## src/rtl/mem_arb_pkg.sv

```systemverilog
// Shared types and constants for the two-port memory arbiter.
package mem_arb_pkg;

   localparam int unsigned ADDR_W = 32;
   localparam int unsigned DATA_W = 32;
   localparam int unsigned BE_W   = DATA_W / 8;

   typedef enum logic [1:0] {
      IDLE    = 2'd0,
      REQ     = 2'd1,
      RESP    = 2'd2,
      DELIVER = 2'd3
   } state_t;

   typedef struct packed {
      logic [ADDR_W-1:0] addr;
      logic              we;
      logic [DATA_W-1:0] wdata;
      logic [BE_W-1:0]   be;
   } mem_req_t;

   localparam logic PORT_IF  = 1'b0;
   localparam logic PORT_MEM = 1'b1;

endpackage

```

## src/rtl/mem_port_arbiter.sv

```systemverilog
// Arbitrates instruction fetch (port 0) and load/store (port 1) onto one
// single-outstanding memory port, with a starvation guard and fetch-flush drop.
module mem_port_arbiter #(
   parameter int unsigned ADDR_W     = 32,
   parameter int unsigned DATA_W     = 32,
   parameter int unsigned STARVE_MAX = 4
) (
   input  logic                       clk,
   input  logic                       async_rst,
   input  logic                       flush_if,
   input  logic [1:0]                 req_valid,
   output logic [1:0]                 req_ready,
   input  logic [1:0][ADDR_W-1:0]     req_addr,
   input  logic [1:0]                 req_we,
   input  logic [1:0][DATA_W-1:0]     req_wdata,
   input  logic [1:0][DATA_W/8-1:0]   req_be,
   output logic [1:0]                 resp_valid,
   input  logic [1:0]                 resp_ready,
   output logic [DATA_W-1:0]          resp_rdata,
   output logic                       mem_req_valid,
   input  logic                       mem_req_ready,
   output logic [ADDR_W-1:0]          mem_addr,
   output logic                       mem_we,
   output logic [DATA_W-1:0]          mem_wdata,
   output logic [DATA_W/8-1:0]        mem_be,
   input  logic                       mem_resp_valid,
   input  logic [DATA_W-1:0]          mem_resp_rdata
);
   import mem_arb_pkg::*;

   localparam int unsigned CNT_W = $clog2(STARVE_MAX + 1);
   localparam logic [CNT_W-1:0] CNT_MAX = CNT_W'(STARVE_MAX);

   state_t              r_state;
   state_t              w_state_nxt;
   mem_req_t            r_req;
   mem_req_t            w_req_nxt;
   logic                r_owner;
   logic                w_owner_nxt;
   logic                r_drop;
   logic                w_drop_nxt;
   logic [CNT_W-1:0]    r_starve_cnt;
   logic [CNT_W-1:0]    w_starve_nxt;
   logic [DATA_W-1:0]   r_rdata;
   logic [DATA_W-1:0]   w_rdata_nxt;
   logic                r_mem_req_valid;
   logic [1:0]          r_resp_valid;

   logic                w_win0;
   logic                w_grant0;
   logic                w_grant1;
   logic                w_flush_own;
   logic                w_drop_eff;

   // Priority picker: port 1 by default, port 0 when alone or starved.
   always_comb begin
      w_win0   = req_valid[0] & ((r_starve_cnt == CNT_MAX) | ~req_valid[1]);
      w_grant0 = (r_state == IDLE) & ~async_rst & w_win0 & ~flush_if;
      w_grant1 = (r_state == IDLE) & ~async_rst & req_valid[1] & ~w_win0;
   end

   assign req_ready   = {w_grant1, w_grant0};
   assign w_flush_own = flush_if & (r_owner == PORT_IF);
   assign w_drop_eff  = r_drop | w_flush_own;

   // Next-state and next-register logic.
   always_comb begin
      w_state_nxt  = r_state;
      w_req_nxt    = r_req;
      w_owner_nxt  = r_owner;
      w_drop_nxt   = r_drop;
      w_starve_nxt = r_starve_cnt;
      w_rdata_nxt  = r_rdata;

      case (r_state)
         IDLE: begin
            if (w_grant0 | w_grant1) begin
               w_req_nxt.addr  = req_addr[w_grant1];
               w_req_nxt.we    = req_we[w_grant1];
               w_req_nxt.wdata = req_wdata[w_grant1];
               w_req_nxt.be    = req_be[w_grant1];
               w_owner_nxt     = w_grant1 ? PORT_MEM : PORT_IF;
               w_drop_nxt      = 1'b0;
               w_state_nxt     = REQ;
            end
            if (w_grant0) begin
               w_starve_nxt = '0;
            end else if (w_grant1 && req_valid[0] && (r_starve_cnt != CNT_MAX)) begin
               w_starve_nxt = r_starve_cnt + CNT_W'(1);
            end
         end
         REQ: begin
            if (w_flush_own) begin
               w_drop_nxt = 1'b1;
            end
            if (mem_req_ready) begin
               w_state_nxt = RESP;
            end
         end
         RESP: begin
            w_drop_nxt = w_drop_eff;
            if (mem_resp_valid) begin
               w_rdata_nxt = mem_resp_rdata;
               if (w_drop_eff) begin
                  w_drop_nxt  = 1'b0;
                  w_state_nxt = IDLE;
               end else begin
                  w_state_nxt = DELIVER;
               end
            end
         end
         DELIVER: begin
            if (resp_ready[r_owner] || w_flush_own) begin
               w_state_nxt = IDLE;
            end
         end
         default: w_state_nxt = IDLE;
      endcase
   end

   // Outputs are registered from next-state so they line up with the state.
   always_ff @(posedge clk or posedge async_rst) begin
      if (async_rst) begin
         r_state         <= IDLE;
         r_req           <= '0;
         r_owner         <= PORT_IF;
         r_drop          <= 1'b0;
         r_starve_cnt    <= '0;
         r_rdata         <= '0;
         r_mem_req_valid <= 1'b0;
         r_resp_valid    <= 2'b00;
      end else begin
         r_state         <= w_state_nxt;
         r_req           <= w_req_nxt;
         r_owner         <= w_owner_nxt;
         r_drop          <= w_drop_nxt;
         r_starve_cnt    <= w_starve_nxt;
         r_rdata         <= w_rdata_nxt;
         r_mem_req_valid <= (w_state_nxt == REQ);
         r_resp_valid    <= (w_state_nxt == DELIVER) ? {w_owner_nxt, ~w_owner_nxt} : 2'b00;
      end
   end

   assign mem_req_valid = r_mem_req_valid;
   assign mem_addr      = r_req.addr;
   assign mem_we        = r_req.we;
   assign mem_wdata     = r_req.wdata;
   assign mem_be        = r_req.be;
   assign resp_valid    = r_resp_valid;
   assign resp_rdata    = r_rdata;

endmodule

```

## config.mk

```make
export PLATFORM = ihp-sg13g2
export DESIGN_NAME = mem_port_arbiter
export DESIGN_NICKNAME = d
export VERILOG_FILES = /design/src/rtl/mem_arb_pkg.sv /design/src/rtl/mem_port_arbiter.sv
export SDC_FILE = /design/constraint.sdc
export NUM_CORES = 1
export LEC_CHECK = 0
export ABC_AREA = 1
export BUFFER_PORTS_ARGS = -buffer_cell sg13g2_buf_2
export CORE_MARGIN = 22
export CORE_UTILIZATION = 52
export CTS_BUF_LIST = sg13g2_buf_4 sg13g2_buf_8
export DETAILED_ROUTE_END_ITERATION = 7
export PLACE_DENSITY = 0.91
export SYNTH_ARGS = -nofsm -noshare
export SYNTH_HDL_FRONTEND = slang
export SYNTH_SLANG_ARGS = --single-unit
```

## constraint.sdc

```tcl
create_clock -name clk -period 10 [get_ports clk]
set_input_delay 1.5 -clock clk [delete_from_list [all_inputs] [get_ports clk]]
set_output_delay 1.5 -clock clk [all_outputs]
set_load 0.005 [all_outputs]
```

After elaboration in Yosys (flattened, before gate mapping)

Cells that the tools add are included.

Register bits after elaboration: 111
Input port bits: 179
Word-level logic and storage cells: 75

Add/sub/neg operators: 1
Magnitude comparators: 2
Equality and inequality tests: 9
Mux-type cells: 26
Bitwise gates (word level): 16
Reduce and logical (&&, ||, !) cells: 10

Operators by type and width:

| cell                                                       | number |
|---|---|
| 2-to-1 mux 32 bit                                          | 4 |
| 2-to-1 mux 2 bit                                           | 6 |
| 2-to-1 mux 1 bit                                           | 10 |
| 2-to-1 mux 4 bit                                           | 2 |
| case mux 2 bit (4 select lines)                            | 1 |
| bitwise AND 1 bit                                          | 7 |
| == test 2 bit, second input constant                       | 3 |
| 2-to-1 mux 3 bit                                           | 2 |
| NOT 1 bit                                                  | 6 |
| AND reduction 2 bit                                        | 3 |
| == test 2 x 1 -> 1 bit, second input constant              | 2 |
| less-than comparator 1 x 2 -> 1 bit, second input constant | 2 |
| adder 3 x 1 -> 3 bit, second input constant                | 1 |
| == test 3 bit, second input constant                       | 1 |
| inequality test 3 bit, second input constant               | 1 |
| OR 1 bit                                                   | 3 |
| case mux 1 bit (3 select lines)                            | 1 |
| AND reduction 3 bit                                        | 1 |
| nonzero test 3 bit                                         | 1 |
| logical AND 1 bit                                          | 2 |
| logical NOT 2 bit                                          | 1 |
| inequality test 2 x 1 -> 1 bit, second input constant      | 1 |
| inequality test 2 bit, second input constant               | 1 |
| nonzero test 2 bit                                         | 1 |
| logical OR 1 bit                                           | 1 |

Logic depth before layout (Yosys ltp)

Gate-level depths: netlist of the first run.

Depth after elaboration: 10
Gate-level depth with buffers: 11
Depth with buffers taken out: 9

Worst setup path before layout of the first run

OpenSTA, ideal clock, no wires.

Kind: input-to-output
Start: input port async_rst
End: output port req_ready[1]
Arrival: 3845 ps
Setup slack: 4655 ps
Stages: 8
Path buffers: 3
Path through: inv_1 nand2_2 nor2b_1 nand2_2 buf_8 inv_4 buf_8 buf_1

Word-level cells in the longest chain between the ends: 4

RTL lines:

| element                        | line                   | source |
|---|---|---|
| from (decl)                    | mem_port_arbiter.sv:9  | `input logic async_rst,` |
| NOT 1 bit                      | mem_port_arbiter.sv:59 | `w_grant1 = (r_state == IDLE) & ~async_rst & req_valid[1] & ~w_win0;` |
| bitwise AND 1 bit (3 in a row) | mem_port_arbiter.sv:59 |  |
| to (decl)                      | mem_port_arbiter.sv:12 | `output logic [1:0] req_ready,` |

Every way passes these cells.

Worst setup path after layout of the first run

Ends and elaborated chain as after synthesis.

==> key figures, run 1 <==
Worst hold path
  – Worst min path class: reg -> reg
  – Worst hold path depth: 2

Global route
  – Largest net degree at the start of global routing: 17
  – Number of global-route vias before repair: 4,952
  – Total GRT Usage: 0.105
  – Initial antenna violation count: 0
  – First-pass GRT wire length: 37,200 µm
  – Remaining global-route overflow: 0

CTS
  – Total CTS buffers: 17
  – Clock transition at path regs: 0.04 ns
  – Clk root buf: buf_4
  – Clk Latency, worst-skew pair: 0.34 ns
  – Clk sinks: 111
  – Max Buffers Root-to-Sink: 2
  – Post-CTS sizing: 0
  – CTS tree: built
  – Max H-tree Level: 4
  – Post-CTS Setup Bufs: 0
  – Hold Buf Count CTS: 0

Pwr
  – Pwr Total: 1.65 mW
  – Max VDD drop: 0.00219 V
  – Pwr dens: 134 mW/mm²
  – Leak Pwr: 439 nW

Logic synthesis
  – Post-synthesis sequential area ratio: 0.570
  – Syn Nets: 694
  – Area contributors post-synth: dfrbpq_1 57%, o21ai_1 6.9%, a21oi_1 6.7%
  – Main flop type after synthesis: dfrbpq_1
  – Yosys cell types: 23
  – Synthesis Warnings: 1
  – Flop and latch count out of synthesis: 111
  – Top cells by count, synth: 111 x dfrbpq_1, 74 x nor2_1, 73 x o21ai_1, 71 x a21oi_1, 67 x nand2_1
  – Cell count after synthesis: 515
  – Yosys top cell by area: dfrbpq_1
  – Most instantiated library cell after synthesis: dfrbpq_1
  – Cell area after synthesis: 0.00954 mm²
  – Share of the synthesized area in the top cell type: 0.570
  – Syn_area_per_cell: 18.5 µm²

Setup path
  – Critical path data arrival time: 2.13 ns
  – Worst reg-to-reg path cell count: 14
  – Critical Path Start Type: input port
  – Critical path's slowest cell: inv_1
  – Critical Path Stages: 7
  – Worst R2R Start: r_starve_cnt[0]$_DFFE_PP0P_
  – Worst Setup SP: async_rst
  – Max FO, Critical Path: 8
  – Crit path capture: req_ready[1]
  – Worst path max stage delay: 0.13 ns
  – FF-to-FF End: mem_wdata[7]$_DFFE_PP0P_
  – CP Cell Sequence: buf_2 -> inv_1 -> nand2_2 -> nor2b_1 -> nand2_2 -> inv_4 -> buf_2
  – Worst Path Required: 8.50 ns
  – Reg2Reg Setup Slack: 8.06 ns
  – WP buf/inv: 4
  – WS Path Type: in -> out
  – Delay-heaviest family, CP: buffers and inverters
  – Worst Setup End Kind: output port

Detailed routing
  – WL final: 25,700 µm
  – DRT Metal2 WL: 14,100 µm
  – Initial DRC Count: 285
  – Routed vias: 4,878
  – Avg WL per Cell: 30.4 µm
  – Metal3 Wirelength: 10,900 µm
  – DR WL Metal4: 652 µm
  – Antenna-violating nets left: 0
  – Avg Vias per Cell: 5.76
  – First-pass detailed-route iteration total: 4
  – DRC Markers: 0

Outcome
  – Status: finished, violations left
  – Violated checks: max-fanout violations

Die
  – Num ports: 285
  – Core ar.: 0.0179 mm²
  – Die span in x: 179 µm
  – Tap cell count: 0
  – Die ar.: 0.0322 mm²
  – Die height: 179 µm
  – Std-Cell Rows: 35
  – Initial Utilization: 0.533

Finish
  – Non-Filler Instances: 847
  – Fillers: 855
  – Fin nets: 1,027
  – # diodes: 0
  – Fin util: 0.689
  – Finished Cell Area: 0.0123 mm²
  – Share of cells above drive strength 1: 0.393
  – Area Overhead vs Synth: 29.2%

STA
  – Sum Neg Setup Slack: 0 ns
  – Pins over their fanout limit: 1
  – Worst-margin pin slew: 0.228 ns
  – Setup violations, final: 0
  – Max-slew violations: 0
  – Hold_ws: 0.291 ns
  – Max Clk Rate: 0.276 GHz
  – Clock skew: 0.0151 ns
  – Fin crit share: 0.363
  – Final Hold Fails: 0
  – Final worst slack: 6.37 ns
  – Slew margin rel.: 0.909
  – RSZ-0062 raised after global routing: false
  – Crit path time final: 3.63 ns

Placed design
  – GP Congestion: 0.610
  – Placed Cells incl. Taps: 829
  – IO Port Bufs: 284
  – Post-placement cell area: 0.0119 mm²
  – HPWL Detailed: 22,000 µm
  – Pre-CTS setup slack: 6.38 ns

Job
  – Max Cap Viol: 0
-- power breakdown --
part,total (mW),switching [mW],internal [mW]
logic,0.448,0.216,0.232
clock network,0.221,0.100,0.121
registers,0.982,0.0810,0.901
total,1.65,0.397,1.25
-- worst min-delay path: stages (launching register included) --
cell and delay, ns:
dfrbpq_1 0.18, nand2_1 0.04, o21ai_1 0.04
-- worst min-delay path by stage --
stage | startpoint | endpoint | slack [ns]
3_5_place_dp | mem_addr[8]$_DFFE_PP0P_ | mem_addr[8]$_DFFE_PP0P_ | 0.28
3_3_place_gp | mem_wdata[23]$_DFFE_PP0P_ | mem_wdata[23]$_DFFE_PP0P_ | 0.28
2_1_floorplan | r_drop$_DFFE_PP0P_ | r_drop$_DFFE_PP0P_ | 0.27
4_1_cts | mem_addr[8]$_DFFE_PP0P_ | mem_addr[8]$_DFFE_PP0P_ | 0.29
6_report | mem_addr[8]$_DFFE_PP0P_ | mem_addr[8]$_DFFE_PP0P_ | 0.29
5_1_grt | mem_wdata[8]$_DFFE_PP0P_ | mem_wdata[8]$_DFFE_PP0P_ | 0.31
-- flip-flops by register name (all words and copies together), names as in the netlist --
name / count
mem_be: 4
mem_addr: 32
r_owner: 1
r_drop: 1
mem_we: 1
resp_rdata: 32
r_state: 2
mem_wdata: 32
mem_req_valid: 1
resp_valid: 2
r_starve_cnt: 3
-- per-layer routing --
| metal | GRT usage | share of wire | vias to the layer above |
|---|---|---|---|
| Metal5 | 0 | 0.0016 | - |
| Metal4 | 0 | 0.025 | 4 |
| Metal1 | - | - | 2482 |
| Metal2 | 0.278 | 0.55 | 2268 |
| Metal3 | 0.157 | 0.43 | 124 |
-- layout make-up --
cell class	count	area (µm²)	area share
inverters	9	79.8	0.00647
flip-flops and latches	111	5440	0.441
clock buffers	17	392	0.0318
clock inverters	1	5.44	0.000441
repair buffers	349	3050	0.247
multi-input cells	360	3370	0.273
-- cell families (layout without fill, tap and decap cells) --
| family | after synthesis | in the layout | synth area share |
|---|---|---|---|
| buf+inv | 44 | 376 | 0.0770 |
| simple gates | 181 | 181 | 0.151 |
| mux | 32 | 32 | 0.0608 |
| xor+xnor | 1 | 1 | 0.00152 |
| flops | 111 | 111 | 0.570 |
| compound gates | 146 | 146 | 0.140 |
-- cells in the final DEF (no fill, tap or decap), types with 2 or more instances in the layout --
master    count
buf_2       284
dfrbpq_1    111
nor2_1       74
o21ai_1      73
a21oi_1      71
nand2_1      67
buf_1        65
mux2_1       32
nand2_2      24
buf_8        16
inv_1         7
nand3_1       6
nor2_2        3
nor2b_1       2
a21oi_2       2
inv_8         2
nand2b_1      2
No activity file was read; power rests on OpenSTA's default activity.
==> run 2, diff against run 1 <==
ABC_AREA = 0   (was 1)
CORE_UTILIZATION = 44   (was 52)
PLACE_DENSITY = 0.81   (was 0.91)
clock period = 3.2 ns   (was 10 ns; I/O delays follow)
==> key figures, run 2 <==
Outcome
  – Status: finished, violations left
  – Violated checks: max-fanout violations

Setup path
  – Max FO, Critical Path: 7
  – Critical Path Start Type: input port
  – Most used cell, CP: buf_2
  – Critical path data arrival time: 1.38 ns
  – Worst path max stage delay: 0.34 ns
  – Critical path's slowest cell: nor4_2
  – WS Path Type: in -> out
  – Worst Path Required: 2.72 ns
  – WP buf/inv: 3
  – CP Cell Sequence: buf_2 -> nand2b_1 -> o21ai_1 -> nor4_2 -> buf_1 -> buf_2
  – Worst Setup End Kind: output port
  – Delay-heaviest family, CP: buffers and inverters

Global route
  – Initial antenna violation count: 0
  – Total GRT Usage: 0.0836
  – First-pass GRT wire length: 33,600 µm
  – Largest net degree at the start of global routing: 17
  – Number of global-route vias before repair: 4,236
  – Remaining global-route overflow: 0

Placed design
  – GP Congestion: 0.629
  – Pre-CTS setup slack: 1.07 ns
  – IO Port Bufs: 284
  – HPWL Detailed: 20,000 µm
  – Post-placement cell area: 0.0119 mm²
  – Placed Cells incl. Taps: 661

Die
  – Die height: 192 µm
  – Num ports: 285
  – Initial Utilization: 0.454
  – Tap cell count: 0
  – Die ar.: 0.0369 mm²
  – Std-Cell Rows: 38
  – Core ar.: 0.0212 mm²
  – Die span in x: 192 µm

Pwr
  – Leak Pwr: 656 nW
  – Max VDD drop: 0.00680 V
  – Pwr Total: 5.25 mW
  – Pwr dens: 426 mW/mm²

STA
  – Sum Neg Setup Slack: 0 ns
  – Hold_ws: 0.315 ns
  – Crit path time final: 1.86 ns
  – RSZ-0062 raised after global routing: false
  – Slew margin rel.: 0.840
  – Pins over their fanout limit: 1
  – Clock skew: 0.00371 ns
  – Setup violations, final: 0
  – Final worst slack: 1.34 ns
  – Max Clk Rate: 0.537 GHz
  – Worst-margin pin slew: 0.400 ns
  – Final Hold Fails: 0
  – Max-slew violations: 0
  – Fin crit share: 0.582

CTS
  – Clk root buf: buf_8
  – Max Buffers Root-to-Sink: 2
  – Max H-tree Level: 4
  – Hold Buf Count CTS: 0
  – Total CTS buffers: 17
  – Post-CTS sizing: 0
  – Clock transition at path regs: 0.03 ns
  – Clk sinks: 111
  – CTS tree: built
  – Clk Latency, worst-skew pair: 0.23 ns
  – Post-CTS Setup Bufs: 0

Logic synthesis
  – Yosys top cell by area: dfrbpq_1
  – Main flop type after synthesis: dfrbpq_1
  – Post-synthesis sequential area ratio: 0.564
  – Area contributors post-synth: dfrbpq_1 56%, mux2_1 32%, buf_16 3.8%
  – Syn Nets: 538
  – Cell area after synthesis: 0.00964 mm²
  – Most instantiated library cell after synthesis: mux2_1
  – Share of the synthesized area in the top cell type: 0.564
  – Cell count after synthesis: 359
  – Yosys cell types: 26
  – Flop and latch count out of synthesis: 111
  – Top cells by count, synth: 171 x mux2_1, 111 x dfrbpq_1, 8 x buf_16, 8 x o21ai_1
  – Synthesis Warnings: 1
  – Syn_area_per_cell: 26.9 µm²

Detailed routing
  – Uppermost layer routed: Metal4
  – Routed vias: 3,774
  – Metal3 Wirelength: 10,800 µm
  – DRT Metal2 WL: 12,500 µm
  – Avg Vias per Cell: 5.56
  – Initial DRC Count: 150
  – Antenna-violating nets left: 0
  – First-pass detailed-route iteration total: 4
  – Avg WL per Cell: 34.7 µm
  – DRC Markers: 0
  – WL final: 23,600 µm
  – DR WL Metal4: 268 µm

Finish
  – Commonest non-fill, non-tap cell in the layout: buf_2
  – Non-Filler Instances: 679
  – Most frequent cells in the layout: 285 x buf_2, 171 x mux2_1, 111 x dfrbpq_1
  – # diodes: 0
  – Area Overhead vs Synth: 27.7%
  – Fin nets: 859
  – Share of cells above drive strength 1: 0.449
  – Finished Cell Area: 0.0123 mm²
  – Fillers: 1,068
  – Fin util: 0.580

Worst hold path
  – Worst min path class: reg -> reg

Job
  – Max Cap Viol: 0
## run 2: changes by cell type after synthesis, moves of 3 or more
cell and delta:
nor2_1 -70, buf_16 +8, and2_1 +4, mux2_1 +139, nand2_1 -61, nand3_1 -4
a21oi_1 -67, nor2_2 -3, buf_8 -15, nand2_2 -24, o21ai_1 -65, buf_2 -4
## run 2: final cells by class
type | instances | area, µm² | share of cell area
Clock inverter | 1 | 5.44 | 0.000442
Multi-Input combinational cell | 217 | 3540 | 0.288
Timing Repair Buffer | 326 | 2880 | 0.234
Sequential cell | 111 | 5440 | 0.442
Clock buffer | 17 | 401 | 0.0326
Inverter | 7 | 38.1 | 0.00310
## run 2: worst register-to-register path, delay by kind of cell (launching register included)
family	cells	stage delay (ns)
simple gates	2	0.46
compound gates	1	0.11
mux	2	0.33
flops	1	0.21
buf+inv	2	0.55
## run 2: power breakdown
part,internal (mW),switching (mW),total (mW)
registers,2.81,0.241,3.05
clock network,0.388,0.319,0.708
logic,0.925,0.559,1.48
## run 2: kinds of logic (layout without fill, tap and decap cells)
group | count (synthesis) | in the layout | share of synthesized area
buffers and inverters | 31 | 351 | 0.0683
AO/OA/AOI/OAI | 13 | 13 | 0.0124
flip-flops | 111 | 111 | 0.564
AND/OR/NAND/NOR | 33 | 33 | 0.0333
multiplexers | 171 | 171 | 0.322
## run 2: metal layers
layer   vias to the layer above  track usage
Metal3                       41        0.133
Metal2                     1730        0.210
Metal1                     2003            -
Metal4                        0            0
Metal5                        -            0
## run 2: worst paths after layout
path	startpoint	to	slack, ns	depth (start not counted)
setup / recovery	req_valid[0]	req_ready[1]	1.34	6
hold / removal	mem_wdata[29]$_DFFE_PP0P_	mem_wdata[29]$_DFFE_PP0P_	0.31	1
setup reg to reg	r_starve_cnt[1]$_DFFE_PP0P_	mem_wdata[28]$_DFFE_PP0P_	1.42	7
hold reg to reg	mem_wdata[29]$_DFFE_PP0P_	mem_wdata[29]$_DFFE_PP0P_	0.31	1
max in group asynchronous	async_rst	mem_be[0]$_DFFE_PP0P_	1.77	5
min in group asynchronous	async_rst	resp_rdata[29]$_DFFE_PP0P_	0.65	2
==> run 3, diff against run 2 <==
CORE_UTILIZATION = 49   (was 44)
PLACE_DENSITY = 0.86   (was 0.81)
clock period = 1.8 ns   (was 3.2 ns; I/O delays follow)
==> key figures, run 3 (same netlist as run 2, synthesis figures left out) <==
Detailed routing
  – Antenna-violating nets left: 0
  – DRC Markers: 0
  – Avg Vias per Cell: 5.60
  – Routed vias: 3,818
  – Avg WL per Cell: 33.9 µm
  – First-pass detailed-route iteration total: 4
  – WL final: 23,100 µm
  – Initial DRC Count: 189

Global route
  – Remaining global-route overflow: 0
  – Initial antenna violation count: 0
  – Total GRT Usage: 0.0886
  – First-pass GRT wire length: 32,700 µm
  – Largest net degree at the start of global routing: 17
  – Number of global-route vias before repair: 4,221

Setup path
  – WS Path Type: reg -> reg
  – Critical path data arrival time: 1.62 ns
  – CP Cell Sequence: nand2b_2 -> o21ai_1 -> nor4_2 -> buf_4 -> buf_1 -> mux2_1 -> mux2_1
  – Critical Path Start Type: flop
  – Worst R2R Start: r_starve_cnt[1]$_DFFE_PP0P_
  – Critical path's slowest cell: dfrbpq_1
  – Worst Setup SP: r_starve_cnt[1]$_DFFE_PP0P_
  – Worst path max stage delay: 0.22 ns
  – Max FO, Critical Path: 8
  – Worst Setup End Kind: flop
  – Most used cell, CP: mux2_1
  – Worst Path Required: 1.91 ns

Job
  – Max Cap Viol: 0

Die
  – Std-Cell Rows: 36
  – Die height: 184 µm
  – Tap cell count: 0
  – Die ar.: 0.0340 mm²
  – Initial Utilization: 0.505
  – Die span in x: 184 µm
  – Core ar.: 0.0191 mm²
  – Num ports: 285

Finish
  – Most frequent cells in the layout: 299 x buf_2, 171 x mux2_1, 111 x dfrbpq_1
  – Fin nets: 862
  – Area Overhead vs Synth: 28.8%
  – Commonest non-fill, non-tap cell in the layout: buf_2
  – Share of cells above drive strength 1: 0.475
  – Finished Cell Area: 0.0124 mm²
  – # diodes: 0

Pwr
  – Leak Pwr: 517 nW
  – Pwr dens: 753 mW/mm²
  – Max VDD drop: 0.00530 V

STA
  – Clock skew: 0.00441 ns
  – Max Clk Rate: 0.662 GHz
  – RSZ-0062 raised after global routing: false
  – Fin crit share: 0.839
  – Max-slew violations: 0
  – Slew margin rel.: 0.908
  – Worst-margin pin slew: 0.231 ns
  – Sum Neg Setup Slack: 0 ns
  – Crit path time final: 1.51 ns
  – Final Hold Fails: 0
  – Setup violations, final: 0
  – Pins over their fanout limit: 1

Outcome
  – Violated checks: max-fanout violations
  – Status: finished, violations left

Placed design
  – IO Port Bufs: 284
  – Post-placement cell area: 0.0120 mm²
  – GP Congestion: 0.615
  – HPWL Detailed: 19,700 µm

Worst hold path
  – Hold Crit Start: mem_resp_rdata[14]
  – Worst min path class: in -> reg

CTS
  – Max Buffers Root-to-Sink: 2
  – Hold Buf Count CTS: 0
  – Total CTS buffers: 17
  – Clk sinks: 111
  – Post-CTS Setup Bufs: 0
  – Post-CTS sizing: 0
  – Clock transition at path regs: 0.03 ns
  – Max H-tree Level: 4
  – CTS tree: built
  – Clk root buf: buf_8
  – Clk Latency, worst-skew pair: 0.23 ns
-- run 3: changes by cell type in the layout (fill, tap and decap cells not counted) --
cell   change
buf_2     +14
buf_4      +1
inv_1      -1
buf_1     -15
inv_2      +1
buf_8      +3
-- run 3: per-layer routing --
| layer | routed length [µm] | track usage | up-vias |
|---|---|---|---|
| Metal5 | 0 | 0 | - |
| Metal4 | 204 | 0.000801 | 0 |
| Metal3 | 11100 | 0.150 | 40 |
| Metal2 | 11800 | 0.211 | 1764 |
| Metal1 | - | - | 2014 |
-- run 3: final cells by class --
| type | count | area (µm²) |
|---|---|---|
| repair buffers | 329 | 2990 |
| fillers | 885 | 6660 |
| flip-flops and latches | 111 | 5440 |
| multi-input cells | 217 | 3540 |
| clock inverters | 1 | 5.44 |
| inverters | 7 | 39.9 |
| clock buffers | 17 | 401 |
-- run 3: report_power, final --
| group | total, mW | switching, mW | internal, mW |
|---|---|---|---|
| sequential | 5.42 | 0.421 | 5.00 |
| combinational | 2.68 | 1.00 | 1.68 |
| clock | 1.25 | 0.555 | 0.690 |
| total | 9.35 | 1.98 | 7.38 |
-- run 3: worst max-delay path, delay by kind of cell (launching register included) --
kind	cells	cell delay (ns)
mux	2	0.33
buf+inv	2	0.41
flops	1	0.22
compound gates	1	0.12
simple gates	2	0.31
-- run 3: through the flow --
stage / setup slack (ns) / utilization / power, mW / cells / hold slack [ns]
global placement: 0.290 / 0.630 / 8.07 / 664 / 0.308
floorplan: 0.350 / - / 6.91 / 359 / 0.286
finish: 0.289 / 0.651 / 9.35 / 682 / 0.233
CTS: 0.282 / 0.651 / 9.41 / 682 / 0.218
detailed placement: 0.214 / 0.630 / 8.15 / 664 / 0.309
global route: 0.206 / 0.651 / 9.76 / 682 / 0.206
-- run 3: worst paths after layout --
check | slack (ns) | end | cells after the start
max | 0.29 | mem_wdata[24]$_DFFE_PP0P_ | 7
min in group asynchronous | 0.31 | r_starve_cnt[0]$_DFFE_PP0P_ | 2
min reg2reg | 0.32 | mem_wdata[25]$_DFFE_PP0P_ | 1
max reg2reg | 0.29 | mem_wdata[24]$_DFFE_PP0P_ | 7
max in group asynchronous | 0.93 | resp_rdata[23]$_DFFE_PP0P_ | 5
min | 0.23 | resp_rdata[14]$_DFFE_PP0P_ | 2
